<file path="config.mk">
export PLATFORM = asap7
export DESIGN_NAME = ddr2_host_cmd_arbiter
export DESIGN_NICKNAME = d
export VERILOG_FILES = /design/src/rtl/ddr2_host_cmd_arbiter.sv
export SDC_FILE = /design/constraint.sdc
export NUM_CORES = 1
export LEC_CHECK = 0
export BUFFER_PORTS_ARGS = -buffer_cell BUFx2_ASAP7_75t_R
export CAP_MARGIN = 20
export CORE_UTILIZATION = 36
export CORNER = BC
export CTS_BUF_LIST = BUFx16f_ASAP7_75t_R
export DETAILED_ROUTE_END_ITERATION = 16
export PLACE_DENSITY = 0.66
export SLEW_MARGIN = 20
export SYNTH_ARGS = -nofsm -noshare
export SYNTH_HDL_FRONTEND = slang
export SYNTH_SLANG_ARGS = --single-unit
</file>
<file path="constraint.sdc">
# times in ps, capacitances in fF
create_clock -name clk -period 552 [get_ports clk]
set_clock_uncertainty 20 [all_clocks]
set_input_delay 110.4 -clock clk [delete_from_list [all_inputs] [get_ports clk]]
set_output_delay 110.4 -clock clk [all_outputs]
set_load 3 [all_outputs]
</file>
<file path="src/rtl/ddr2_host_cmd_arbiter.sv">
// Round-robin arbiter sharing the DDR2 host command FIFO write port between NREQ
// requesters, with burst locking, fill-level throttling and a saturating stall counter.
module ddr2_host_cmd_arbiter #(
  parameter int NREQ       = 4,
  parameter int DW         = 32,
  parameter int HIGH_WATER = 33,
  parameter int STALL_W    = 16
) (
  input  logic                 clk,
  input  logic                 reset_n,
  input  logic [NREQ-1:0]      req_valid,
  input  logic [NREQ*DW-1:0]   req_data,
  input  logic [NREQ-1:0]      req_last,
  output logic [NREQ-1:0]      req_ready,
  input  logic [6:0]           fillcount,
  input  logic                 notfull,
  output logic                 fifo_we,
  output logic [DW-1:0]        fifo_data,
  output logic                 busy,
  output logic [2:0]           gnt_id,
  input  logic                 stall_clr,
  output logic [STALL_W-1:0]   stall_count
);

  localparam logic [6:0] HW       = 7'(HIGH_WATER);
  localparam logic [2:0] LAST_IDX = 3'(NREQ - 1);

  typedef enum logic {IDLE = 1'b0, GRANT = 1'b1} state_t;

  state_t             state_q, state_d;
  logic [2:0]         ptr_q, ptr_d;
  logic [2:0]         gnt_q, gnt_d;
  logic [STALL_W-1:0] stall_q, stall_d;

  logic               sel_valid, sel_last;
  logic [DW-1:0]      sel_data;
  logic               win_found;
  logic [2:0]         win_idx;
  logic               any_valid, below_hw, stall_inc;

  // Mux out the granted requester's lane without indexing by a wider id.
  always_comb begin
    sel_valid = 1'b0;
    sel_last  = 1'b0;
    sel_data  = '0;
    req_ready = '0;
    for (int i = 0; i < NREQ; i++) begin
      if (3'(i) == gnt_q) begin
        sel_valid    = req_valid[i];
        sel_last     = req_last[i];
        sel_data     = req_data[i*DW +: DW];
        req_ready[i] = (state_q == GRANT) & notfull;
      end
    end
  end

  always_comb begin
    win_found = 1'b0;
    win_idx   = '0;
    for (int k = 1; k <= NREQ; k++) begin
      for (int j = 0; j < NREQ; j++) begin
        if (!win_found && (j == (int'(ptr_q) + k) % NREQ) && req_valid[j]) begin
          win_found = 1'b1;
          win_idx   = 3'(j);
        end
      end
    end
  end

  assign any_valid = |req_valid;
  assign below_hw  = fillcount < HW;
  assign fifo_we   = sel_valid & (state_q == GRANT) & notfull;
  assign fifo_data = sel_data;
  assign busy      = (state_q == GRANT);
  assign gnt_id    = gnt_q;
  assign stall_count = stall_q;

  always_comb begin
    state_d = state_q;
    ptr_d   = ptr_q;
    gnt_d   = gnt_q;
    case (state_q)
      IDLE: begin
        if (any_valid && below_hw && win_found) begin
          state_d = GRANT;
          ptr_d   = win_idx;
          gnt_d   = win_idx;
        end
      end
      GRANT: begin
        if (fifo_we && sel_last) state_d = IDLE;
      end
      default: state_d = IDLE;
    endcase
  end

  // Stalls: granted word blocked by a full FIFO, or pending requests held off by high water.
  always_comb begin
    stall_inc = ((state_q == GRANT) & sel_valid & ~notfull) |
                ((state_q == IDLE) & any_valid & ~below_hw);
    if (stall_clr)                       stall_d = '0;
    else if (stall_inc && (stall_q != '1)) stall_d = stall_q + 1'b1;
    else                                 stall_d = stall_q;
  end

  always_ff @(posedge clk or negedge reset_n) begin
    if (!reset_n) begin
      state_q <= IDLE;
      ptr_q   <= LAST_IDX;
      gnt_q   <= '0;
      stall_q <= '0;
    end else begin
      state_q <= state_d;
      ptr_q   <= ptr_d;
      gnt_q   <= gnt_d;
      stall_q <= stall_d;
    end
  end

endmodule
</file>
Yosys cells after proc, flatten, opt, wreduce, memory -nomap -nowiden:

Index checks and enable logic that the tools add are counted.

* register bits after elaboration: 22
* bits in latches: 0
* bits in writable memories: 0
* ROM bits: 0
* bits of input ports: 147
* memories: 0

* add/subtract/negate cells: 5
* multiply operators: 0
* divide/modulo/power cells: 0
* order comparisons: 1
* equal/unequal tests: 16
* shifts and indexed selects: 0
* multiplexer cells: 52
* bitwise gates (word level): 14
* reduce and logical (&&, ||, !) cells: 62

Operators with widths (count)
* $logic_not 32->1: 4
* $mux 32: 4
* $mux 3: 14
* $logic_and 1x1->1: 35
* $mux 16: 2
* $mux 1: 31
* $eq 3x3->1 const A: 8
* $eq 2x3->1 const A: 6
* $add 16x1->16 const B: 1
* $ne 16x16->1 const B: 1
* $logic_not 1->1: 15
* $reduce_or 2->1: 4
* $lt 7x6->1 const B: 1
* $and 1x1->1: 6
* $add 2x1->2 const B: 2
* $add 2x2->2 const B: 2
* $and 1x1->1 const A: 4
* $reduce_or 4->1: 1
* $eq 1x3->1 const A: 1
* $logic_not 3->1: 1
* $not 1->1: 3
* $pmux 1 s2: 1
* $reduce_and 2->1: 1
* $reduce_bool 2->1: 1
* $or 1x1->1: 1

Longest topological paths before layout:

Gate-level depths: netlist of the first run.

* depth in word-level cells: 69
* mapped depth: 7
* gate-level depth less buffers: 6

Worst setup path after synthesis of the first run:

OpenSTA, ideal clock, no wires.

* path type: register to output
* start point: register gnt_q[0], in the netlist gnt_id[0]
* end point: output fifo_data[23]
* arrival: 173.7 ps
* required time: 421.6 ps
* setup slack: 247.9 ps
* cell stages (with the launch flop): 7
* path through: DFFASRHQNx1 BUFx2 INVx1 BUFx2 BUFx2 AO21x1 OA21x2

* cells in the longest elaborated chain, start to end: 5
* elaborated cells on any way between the ends: 8
* those cells by class: eq/ne (3); mux (4); reduce/logical (1)

Ends and longest elaborated chain
* start: declaration: RTL line 32 `logic [2:0] gnt_q, gnt_d;`
* start signal: assignment: RTL line 115 `gnt_q <= gnt_d;`
* $logic_not 3->1: RTL line 48 `if (3'(i) == gnt_q) begin`
* $mux 32 (3 in a row): RTL line 48
* $mux 32 *: RTL line 48
* end: declaration: RTL line 18 `output logic [DW-1:0] fifo_data,`

Every way passes the cells marked *; elsewhere a longest branch is shown, timed or not.

Final worst setup path of the first run:

* start point: register gnt_q[1], in the netlist gnt_id[1]
* end point: output fifo_we

* cells in the longest elaborated chain, start to end: 7
* elaborated cells on any way between the ends: 10
* those cells by class: eq/ne (3); mux (4); bitwise (2); reduce/logical (1)

Ends and longest elaborated chain
* $logic_not 3->1: RTL line 48
* $mux 1 (3 in a row): RTL line 48
* $mux 1 *: RTL line 48
* $and 1x1->1 * (2 in a row): RTL line 72 `assign fifo_we = sel_valid & (state_q == GRANT) & notfull;`
* end: declaration: RTL line 17 `output logic fifo_we,`

Marked as above.

==> flow_summary_export.csv, run 1 <==
group,metric,value,unit
floorplan,start_util,37.0,%
yosys,ys.warnings.count,1,
yosys,yosys.area_share.simple,35.3,%
finish,postLayoutCoreUtil,53.0,%
sta,grt_setup_unrepaired,"no",
setup_path,crit_required,422,ps
sta,setup-tns-final,0,ps
cts,cts_tree,"built",
global_routing,use_m2,20.9,%
route,drtPass1Iterations,3,
yosys,synth_comb_area_leader,"simple AND/OR/NAND/NOR gates",
flow_run,drv_cap,0,
yosys,yosys-top-cells-area,"DFFASRHQNx1 (20%), AO21x1 (16%), AND2x2 (15%)",
cts,clockBufferDepth,2,
floorplan,die_area,156,sq um
power_and_ir_drop,finalPower,0.700,mW
global_routing,grt.overflow.total,0,
global_routing,grt_pass1_vias,3960,
sta,finalMaxSlewViolations,0,
yosys,yosysUniqueCellTypes,36,
floorplan,rows,38,
sta,final_hold_viol_count,0,
run_status,status,"completed",
sta,period_share,70.4,%
setup_path,path_cells,"INVx1 > OA211x2 > INVx1 > AND3x1 > BUFx2",
finish,final_nets,722,
place,hpwlAfterDp,988,um
setup_path,cpMostUsedCell,"INVx1",
global_routing,grt_pass1_wl,1870,um
power_and_ir_drop,p_leak,35.4,nW
cts,cts_hold_buf,0,
finish,fillerInstances,609,
yosys,synthTopCellsByCount,"AO21x1 (71), AND2x2 (70), OR2x2 (37), OA21x2 (36), INVx1 (32)",
yosys,synth_cells,372,
setup_path,cp_slowest_stage_delay,69,ps
sta,post-route-worst-setup-slack,163,ps
global_routing,track_usage,9.14,%
sta,tightest_slew,192,ps
yosys,synth-seq-area-share,20.1,%
yosys,synth_area_leader_cell,"DFFASRHQNx1",
floorplan,die_y,12.5,um
finish,drive_gt1_share,65.9,%
route,avgRoutedWirePerCell,1.90,um
sta,final.min_clock_period,389,ps
floorplan,coreArea,107,sq um
cts,cts_buffers,3,
floorplan,ios,204,
power_and_ir_drop,peakVddDrop,4640,uV
setup_path,rr_startpoint,"gnt_id[1]",
setup_path,start_kind,"flip-flop",
yosys,synth_xor_xnor_area_share,0.810,%
yosys,yosysMostFrequentCell,"AO21x1",
yosys,synth_compound_area_share,34.8,%
global_routing,use_m4,3.22,%
global_routing,grt_busiest_layer,"M2",
yosys,async_reset_ff_share,100,%
global_routing,grt_max_degree,75,
setup_path,cp-end-kind,"primary output",
yosys,synth_top_area_share,20.1,%
setup_path,startpoint,"gnt_id[1]",
finish,syn_to_final_growth,43.0,%
finish,antenna_cells,0,
route,drc,0,
route,vias,4063,
setup_path,crit_type,"reg -> out",
cts,cts_htree_levels,1,
yosys,synth_area,39.6,sq um
route,postRouteWirelength,1240,um
place,place.gp.congestion,0.539,
cts,worstSkewPairLatency,28,ps
cts,path_clk_slew,8,ps
setup_path,crit_slowest_cell,"OA211x2",
place,io_buffers,202,
sta,timing.fmax,2570,MHz
cts,cts.sinks,21,
hold_path,min-delay-start,"ptr_q[0]",
cts,postCtsSetupBuffers,0,
power_and_ir_drop,powerDensity,12400,nW/um^2
place,pre_cts_slack,195,ps
sta,setup_viol,0,
route,avgViaCountPerCell,6.25,
sta,relSlewSlack,40.0,%
yosys,synth-seq-cells,21,
yosys,synthFlopType,"DFFASRHQNx1",
setup_path,worstPathMaxFanout,36,
floorplan,die_x,12.5,um
yosys,syn_avg_cell_area,0.106,sq um
cts,cts_resized,0,
setup_path,crit_arrival,258,ps
route,drtIter0Drc,88,
global_routing,use_m3,17.6,%
route,ant_nets,0,
cts,clock-root-buffer,"BUFx16f",
yosys,synthAdderAreaFrac,0,%
hold_path,hold_path_class,"reg -> reg",
-- placed cells by master, fill, tap and decap left out, types with 2 or more instances in the layout --
cell type      n
AND2x2        70
AND3x1        10
AO21x1        71
AOI211x1       2
AOI21x1        4
BUFx16f        3
BUFx2        202
BUFx3          3
DFFASRHQNx1   21
INVx1         33
NAND2x1        5
OA211x2        8
OA21x2        36
OAI21x1       12
OR2x2         37
OR2x4          3
OR3x1          7
OR3x2          2
OR3x4          5
OR4x1          2
OR4x2          2
TIEHIx1       21
XNOR2x2        2
-- area by class of cell --
class / count / area [sq um] / area share [%]
flip-flops and latches: 21 / 7.96 / 14.1
inverters: 32 / 1.40 / 2.47
clock inverters: 1 / 0.0437 / 0.0772
well taps: 76 / 2.22 / 3.91
repair buffers: 205 / 15.0 / 26.5
multi-input cells: 290 / 28.1 / 49.6
tie cells: 22 / 0.962 / 1.70
clock buffers: 3 / 0.962 / 1.70
-- per-layer routing --
| layer | wire, um | share of wire (%) | up-vias |
|---|---|---|---|
| M1 | - | - | 1633 |
| M7 | 0 | 0 | - |
| M5 | 75 | 6.1 | 0 |
| M4 | 227 | 18 | 83 |
| M3 | 513 | 42 | 309 |
| M6 | 0 | 0 | 0 |
| M2 | 419 | 34 | 2038 |
-- worst paths after layout --
| kind | to | slack (ps) | cells after the start |
|---|---|---|---|
| min | ptr_q[0] | 23 | 1 |
| max reg2reg | stall_count[6] | 213 | 6 |
| min in group asynchronous | stall_count[1] | 71 | 1 |
| max | fifo_we | 163 | 5 |
| max in group asynchronous | ptr_q[1] | 405 | 1 |
| min reg2reg | ptr_q[0] | 23 | 1 |
-- stage by stage --
| step | cell area [sq um] | hold WS (ps) | instances |
|---|---|---|---|
| 2_1_floorplan | 40.5 | 20.1 | 392 |
| 4_1_cts | 56.6 | 22.8 | 650 |
| 3_3_place_gp | 55.6 | 21.8 | 646 |
| 6_report | 56.6 | 22.6 | 650 |
| 3_5_place_dp | 55.6 | 22.6 | 646 |
| 5_1_grt | 56.6 | 25.0 | 650 |
-- sequential cells by signal, summed over array words and instances (netlist names) --
register and cells:
busy 1, gnt_id 2, ptr_q 2, stall_count 16
-- logic make-up (layout without fill, tap and decap cells) --
family                 Yosys count  in the layout
other                            2             22
AND/OR/NAND/NOR                150            150
XOR/XNOR                         2              2
buffers and inverters           59            241
flip-flops                      21             21
AO/OA/AOI/OAI                  138            138
-- critical path: cells and delay by family, from the launching register on --
| kind | cells | cell delay (ps) |
|---|---|---|
| and+or+nand+nor | 1 | 19 |
| DFF | 1 | 41 |
| buffers and inverters | 3 | 92 |
| AOI/OAI and AO/OA | 1 | 69 |
-- where the power goes --
part           switching, mW  internal, mW  total, mW
registers             0.0109        0.0522     0.0631
clock network         0.0221        0.0500     0.0721
logic                  0.269         0.296      0.565
Power figures use the tool's default switching activity.
==> run 2: changes to the inputs <==
==> constraint.sdc (replaced) <==
# times in ps, capacitances in fF
create_clock -name clk -period 360 [get_ports clk]
set_clock_uncertainty 20 [all_clocks]
set_input_delay 72 -clock clk [delete_from_list [all_inputs] [get_ports clk]]
set_output_delay 72 -clock clk [all_outputs]
set_load 3 [all_outputs]
==> flow_summary_export.csv, run 2 (synthesis gave the netlist of run 1 again) <==
group,metric,value,unit
cts,cts_resized,0,
floorplan,die_y,12.5,um
cts,cts_buffers,3,
floorplan,rows,38,
floorplan,start_util,37.0,%
route,postRouteWirelength,1240,um
run_status,status,"completed",
sta,relSlewSlack,70.1,%
global_routing,grt_pass1_wl,1910,um
sta,grt_setup_unrepaired,"no",
route,ant_nets,0,
cts,cts.sinks,21,
cts,cts_tree,"built",
cts,cts_hold_buf,0,
place,place.gp.congestion,0.532,
floorplan,coreArea,107,sq um
sta,final_hold_viol_count,0,
floorplan,ios,204,
route,avgRoutedWirePerCell,1.90,um
setup_path,cp-end-kind,"primary output",
place,hpwlAfterDp,1000,um
route,drtIter0Drc,100,
flow_run,drv_cap,0,
floorplan,die_area,156,sq um
power_and_ir_drop,powerDensity,18800,nW/um^2
finish,postLayoutCoreUtil,53.2,%
route,avgViaCountPerCell,6.26,
sta,final.min_clock_period,311,ps
finish,largest_reg_flops,16,
sta,timing.fmax,3210,MHz
route,drtPass1Iterations,4,
finish,syn_to_final_growth,43.6,%
finish,drive_gt1_share,66.0,%
cts,postCtsSetupBuffers,0,
global_routing,grt.overflow.total,0,
setup_path,crit_required,268,ps
sta,period_share,86.5,%
cts,path_clk_slew,9,ps
setup_path,start_kind,"flip-flop",
power_and_ir_drop,peakVddDrop,7740,uV
sta,setup-tns-final,0,ps
cts,worstSkewPairLatency,29,ps
setup_path,crit_type,"reg -> out",
hold_path,hold_path_class,"reg -> reg",
cts,clockBufferDepth,2,
place,io_buffers,202,
sta,setup_viol,0,
route,vias,4084,
cts,clock-root-buffer,"BUFx16f",
cts,cts_htree_levels,1,
power_and_ir_drop,p_leak,35.7,nW
finish,final_common_cell,"BUFx2",
setup_path,worstPathMaxFanout,52,
sta,finalMaxSlewViolations,0,
finish,antenna_cells,0,
global_routing,grt_max_degree,69,
global_routing,grt_pass1_vias,3935,
setup_path,crit_arrival,219,ps
sta,hold_slack,22.8,ps
sta,tightest_slew,95.8,ps
finish,final_cell_mix,"BUFx2 (202), AO21x1 (71), AND2x2 (70)",
route,drc,0,
floorplan,die_x,12.5,um
finish,final_nets,724,
global_routing,track_usage,9.32,%
==> run 2: metal layers <==
metal | wire [um] | up-vias | part of all wire (%) | GRT usage, %
M6 | 0 | 0 | 0 | 0
M3 | 507 | 302 | 41 | 17.1
M1 | - | 1637 | - | -
M2 | 409 | 2063 | 33 | 21.5
M4 | 238 | 82 | 19 | 3.80
M5 | 81 | 0 | 6.5 | 3.38
M7 | 0 | - | 0 | 0
==> run 2: worst paths after layout <==
path | startpoint | end | slack (ps) | cells past startpoint
max | gnt_id[0] | fifo_data[10] | 49 | 6
min | ptr_q[0] | ptr_q[0] | 23 | 1
max reg2reg | gnt_id[1] | stall_count[6] | 80 | 5
min reg2reg | ptr_q[0] | ptr_q[0] | 23 | 1
max in group asynchronous | reset_n | ptr_q[1] | 254 | 1
min in group asynchronous | reset_n | stall_count[2] | 31 | 1
==> run 2: critical path: stages, from the launching register on <==
cell and delay (ps):
DFFASRHQNx1 44, BUFx3 38, AND2x2 32, AO21x1 15, OR2x2 16, OA21x2 12, BUFx2 17
==> run 2: area by class of cell <==
class                           count  area (sq um)
Inverter                           32          1.40
Multi-Input combinational cell    290          28.1
Timing Repair Buffer              207          15.2
Clock inverter                      1        0.0437
Fill cell                         609          50.1
Clock buffer                        3         0.962
Tap cell                           76          2.22
Sequential cell                    21          7.96
Tie cell                           22         0.962
==> run 2: power by group <==
group          switching [mW]  internal (mW)
clock network          0.0340         0.0767
logic                   0.404          0.451
registers              0.0257         0.0801
total                   0.464          0.607
==> run 2: metrics by stage <==
stage               instances  setup WS [ps]  power [mW]  cell area (sq um)
floorplan                 392           94.3       0.784               40.5
global placement          648           83.9       0.962               55.9
detailed placement        648           80.9       0.965               55.9
CTS                       652           55.6        1.08               56.9
global route              652           40.8        1.12               56.9
finish                    652           48.7        1.07               56.9
==> run 3: changes to the inputs <==
--- a/config.mk
+++ b/config.mk
@@ -7,11 +7,13 @@
 export LEC_CHECK = 0
 export BUFFER_PORTS_ARGS = -buffer_cell BUFx2_ASAP7_75t_R
 export CAP_MARGIN = 20
-export CORE_UTILIZATION = 36
+export CELL_PAD_IN_SITES_DETAIL_PLACEMENT = 2
+export CELL_PAD_IN_SITES_GLOBAL_PLACEMENT = 2
+export CORE_UTILIZATION = 24
 export CORNER = BC
 export CTS_BUF_LIST = BUFx16f_ASAP7_75t_R
 export DETAILED_ROUTE_END_ITERATION = 16
-export PLACE_DENSITY = 0.66
+export PLACE_DENSITY = 0.8
 export SLEW_MARGIN = 20
 export SYNTH_ARGS = -nofsm -noshare
 export SYNTH_HDL_FRONTEND = slang
==> flow_summary_export.csv, run 3 (synthesis gave the netlist of run 1 again) <==
group,metric,value,unit
route,drtPass1Iterations,2,
floorplan,coreArea,162,sq um
sta,tightest_slew,139,ps
setup_path,rr_startpoint,"gnt_id[0]",
route,postRouteWirelength,1500,um
cts,cts_buffers,3,
route,wirelength_m2,601,um
floorplan,die_area,220,sq um
place,io_buffers,202,
cts,path_clk_slew,9,ps
power_and_ir_drop,combPwrFrac,80.1,%
global_routing,track_usage,8.08,%
finish,final_nets,725,
cts,clockBufferDepth,2,
run_status,status,"completed",
finish,largest_reg_flops,16,
cts,postCtsSetupBuffers,0,
sta,grt_setup_unrepaired,"no",
sta,final.min_clock_period,329,ps
place,placed_cells,667,
floorplan,rows,47,
finish,final_cell_area,57.6,sq um
global_routing,grt.overflow.total,0,
finish,drive_gt1_share,66.4,%
place,place.gp.congestion,0.545,
hold_path,holdPathEnd,"ptr_q[0]",
power_and_ir_drop,pwr-share-clk,10.6,%
cts,clock-root-buffer,"BUFx16f",
setup_path,crit_required,268,ps
sta,post-route-worst-setup-slack,30.8,ps
floorplan,die_y,14.8,um
flow_run,drv_cap,0,
global_routing,grt_pass1_wl,2300,um
route,avgViaCountPerCell,6.29,
sta,final_hold_viol_count,0,
cts,cts_tree,"built",
sta,timing.fmax,3040,MHz
power_and_ir_drop,sw_frac_of_total,43.7,%
cts,worstSkewPairLatency,30,ps
setup_path,cp-end-kind,"primary output",
finish,postLayoutCoreUtil,35.5,%
power_and_ir_drop,p_leak,35.9,nW
cts,cts_resized,0,
cts,cts.sinks,21,
cts,cts_htree_levels,1,
setup_path,worstPathMaxFanout,65,
global_routing,grt_max_degree,66,
power_and_ir_drop,powerDensity,19000,nW/um^2
floorplan,ios,204,
route,ant_nets,0,
hold_path,hold_depth,1,
setup_path,crit_arrival,237,ps
setup_path,crit_type,"reg -> out",
sta,period_share,91.4,%
floorplan,die_x,14.8,um
setup_path,reg2reg_slack,77,ps
floorplan,start_util,24.4,%
finish,instances_no_fill,671,
place,hpwlAfterDp,1250,um
finish,syn_to_final_growth,45.4,%
finish,final_common_cell,"BUFx2",
cts,cts_hold_buf,0,
route,drc,0,
power_and_ir_drop,power_frac_seq,9.3,%
sta,setup-tns-final,0,ps
place,pre_cts_slack,69.1,ps
setup_path,start_kind,"flip-flop",
hold_path,min-delay-start,"ptr_q[0]",
sta,relSlewSlack,56.5,%
power_and_ir_drop,peakVddDrop,3830,uV
setup_path,r2r-end,"stall_count[6]",
route,wl_m4,167,um
setup_path,r2r_cells,7,
route,vias,4220,
hold_path,hold_path_class,"reg -> reg",
power_and_ir_drop,p_int,0.616,mW
power_and_ir_drop,switching_power,0.478,mW
global_routing,grt_pass1_vias,4236,
route,avgRoutedWirePerCell,2.24,um
sta,finalMaxSlewViolations,0,
finish,final_cell_mix,"BUFx2 (202), AO21x1 (71), AND2x2 (70)",
route,wl_m3,634,um
route,drtIter0Drc,83,
place,dpl_cell_area,56.5,sq um
finish,fillerInstances,1103,
finish,antenna_cells,0,
sta,setup_viol,0,
## run 3: cell types whose count changed in the layout (fill, tap and decap cells not counted), sizes merged
cell	previous run	this run
BUF	210	211
## run 3: worst max-delay path, cell delays in order, from the launching register on
cell	delay, ps
DFFASRHQNx1	42
BUFx3	40
AND2x2	37
AO21x1	16
OR2x2	16
OA21x2	12
BUFx2	17
## run 3: cell type report
| class | instances | area, sq um | area share [%] |
|---|---|---|---|
| multi-input cells | 290 | 28.1 | 48.8 |
| repair buffers | 208 | 15.4 | 26.7 |
| flip-flops and latches | 21 | 7.96 | 13.8 |
| well taps | 94 | 2.74 | 4.76 |
| inverters | 32 | 1.41 | 2.46 |
| clock buffers | 3 | 0.962 | 1.67 |
| tie cells | 22 | 0.962 | 1.67 |
| clock inverters | 1 | 0.0875 | 0.152 |
## run 3: how the worst max path moves through the flow
| stage | endpoint | cells after the start | start |
|---|---|---|---|
| floorplan | fifo_data[23] | 6 | gnt_id[0] |
| global placement | stall_count[6] | 7 | gnt_id[0] |
| detailed placement | stall_count[6] | 7 | gnt_id[0] |
| CTS | fifo_data[11] | 6 | gnt_id[0] |
| global route | fifo_data[6] | 6 | gnt_id[0] |
| finish | fifo_data[9] | 6 | gnt_id[0] |
## run 3: metal layers
layer / track usage [%] / vias up / share of wire (%)
M7: 0 / - / 0
M6: 0 / 0 / 0
M5: 3.34 / 2 / 6.4
M4: 2.89 / 87 / 11
M3: 15.0 / 281 / 42
M2: 18.3 / 2211 / 40
M1: - / 1639 / -
## run 3: stage by stage
stage               hold WS (ps)  power [mW]
finish                      22.5        1.09
global route                24.6        1.14
CTS                         22.8        1.11
detailed placement          22.6       0.988
global placement            21.8       0.976
floorplan                   20.1       0.784
## run 3: power groups by stage
stage | Clock (mW) | Sequential (mW) | Combinational, mW
after global routing | 0.119 | 0.104 | 0.919
final | 0.116 | 0.102 | 0.876
after global placement | 0 | 0.103 | 0.874
after CTS | 0.117 | 0.102 | 0.887
after detailed placement | 0 | 0.103 | 0.885
after floorplan | 0 | 0.0929 | 0.691
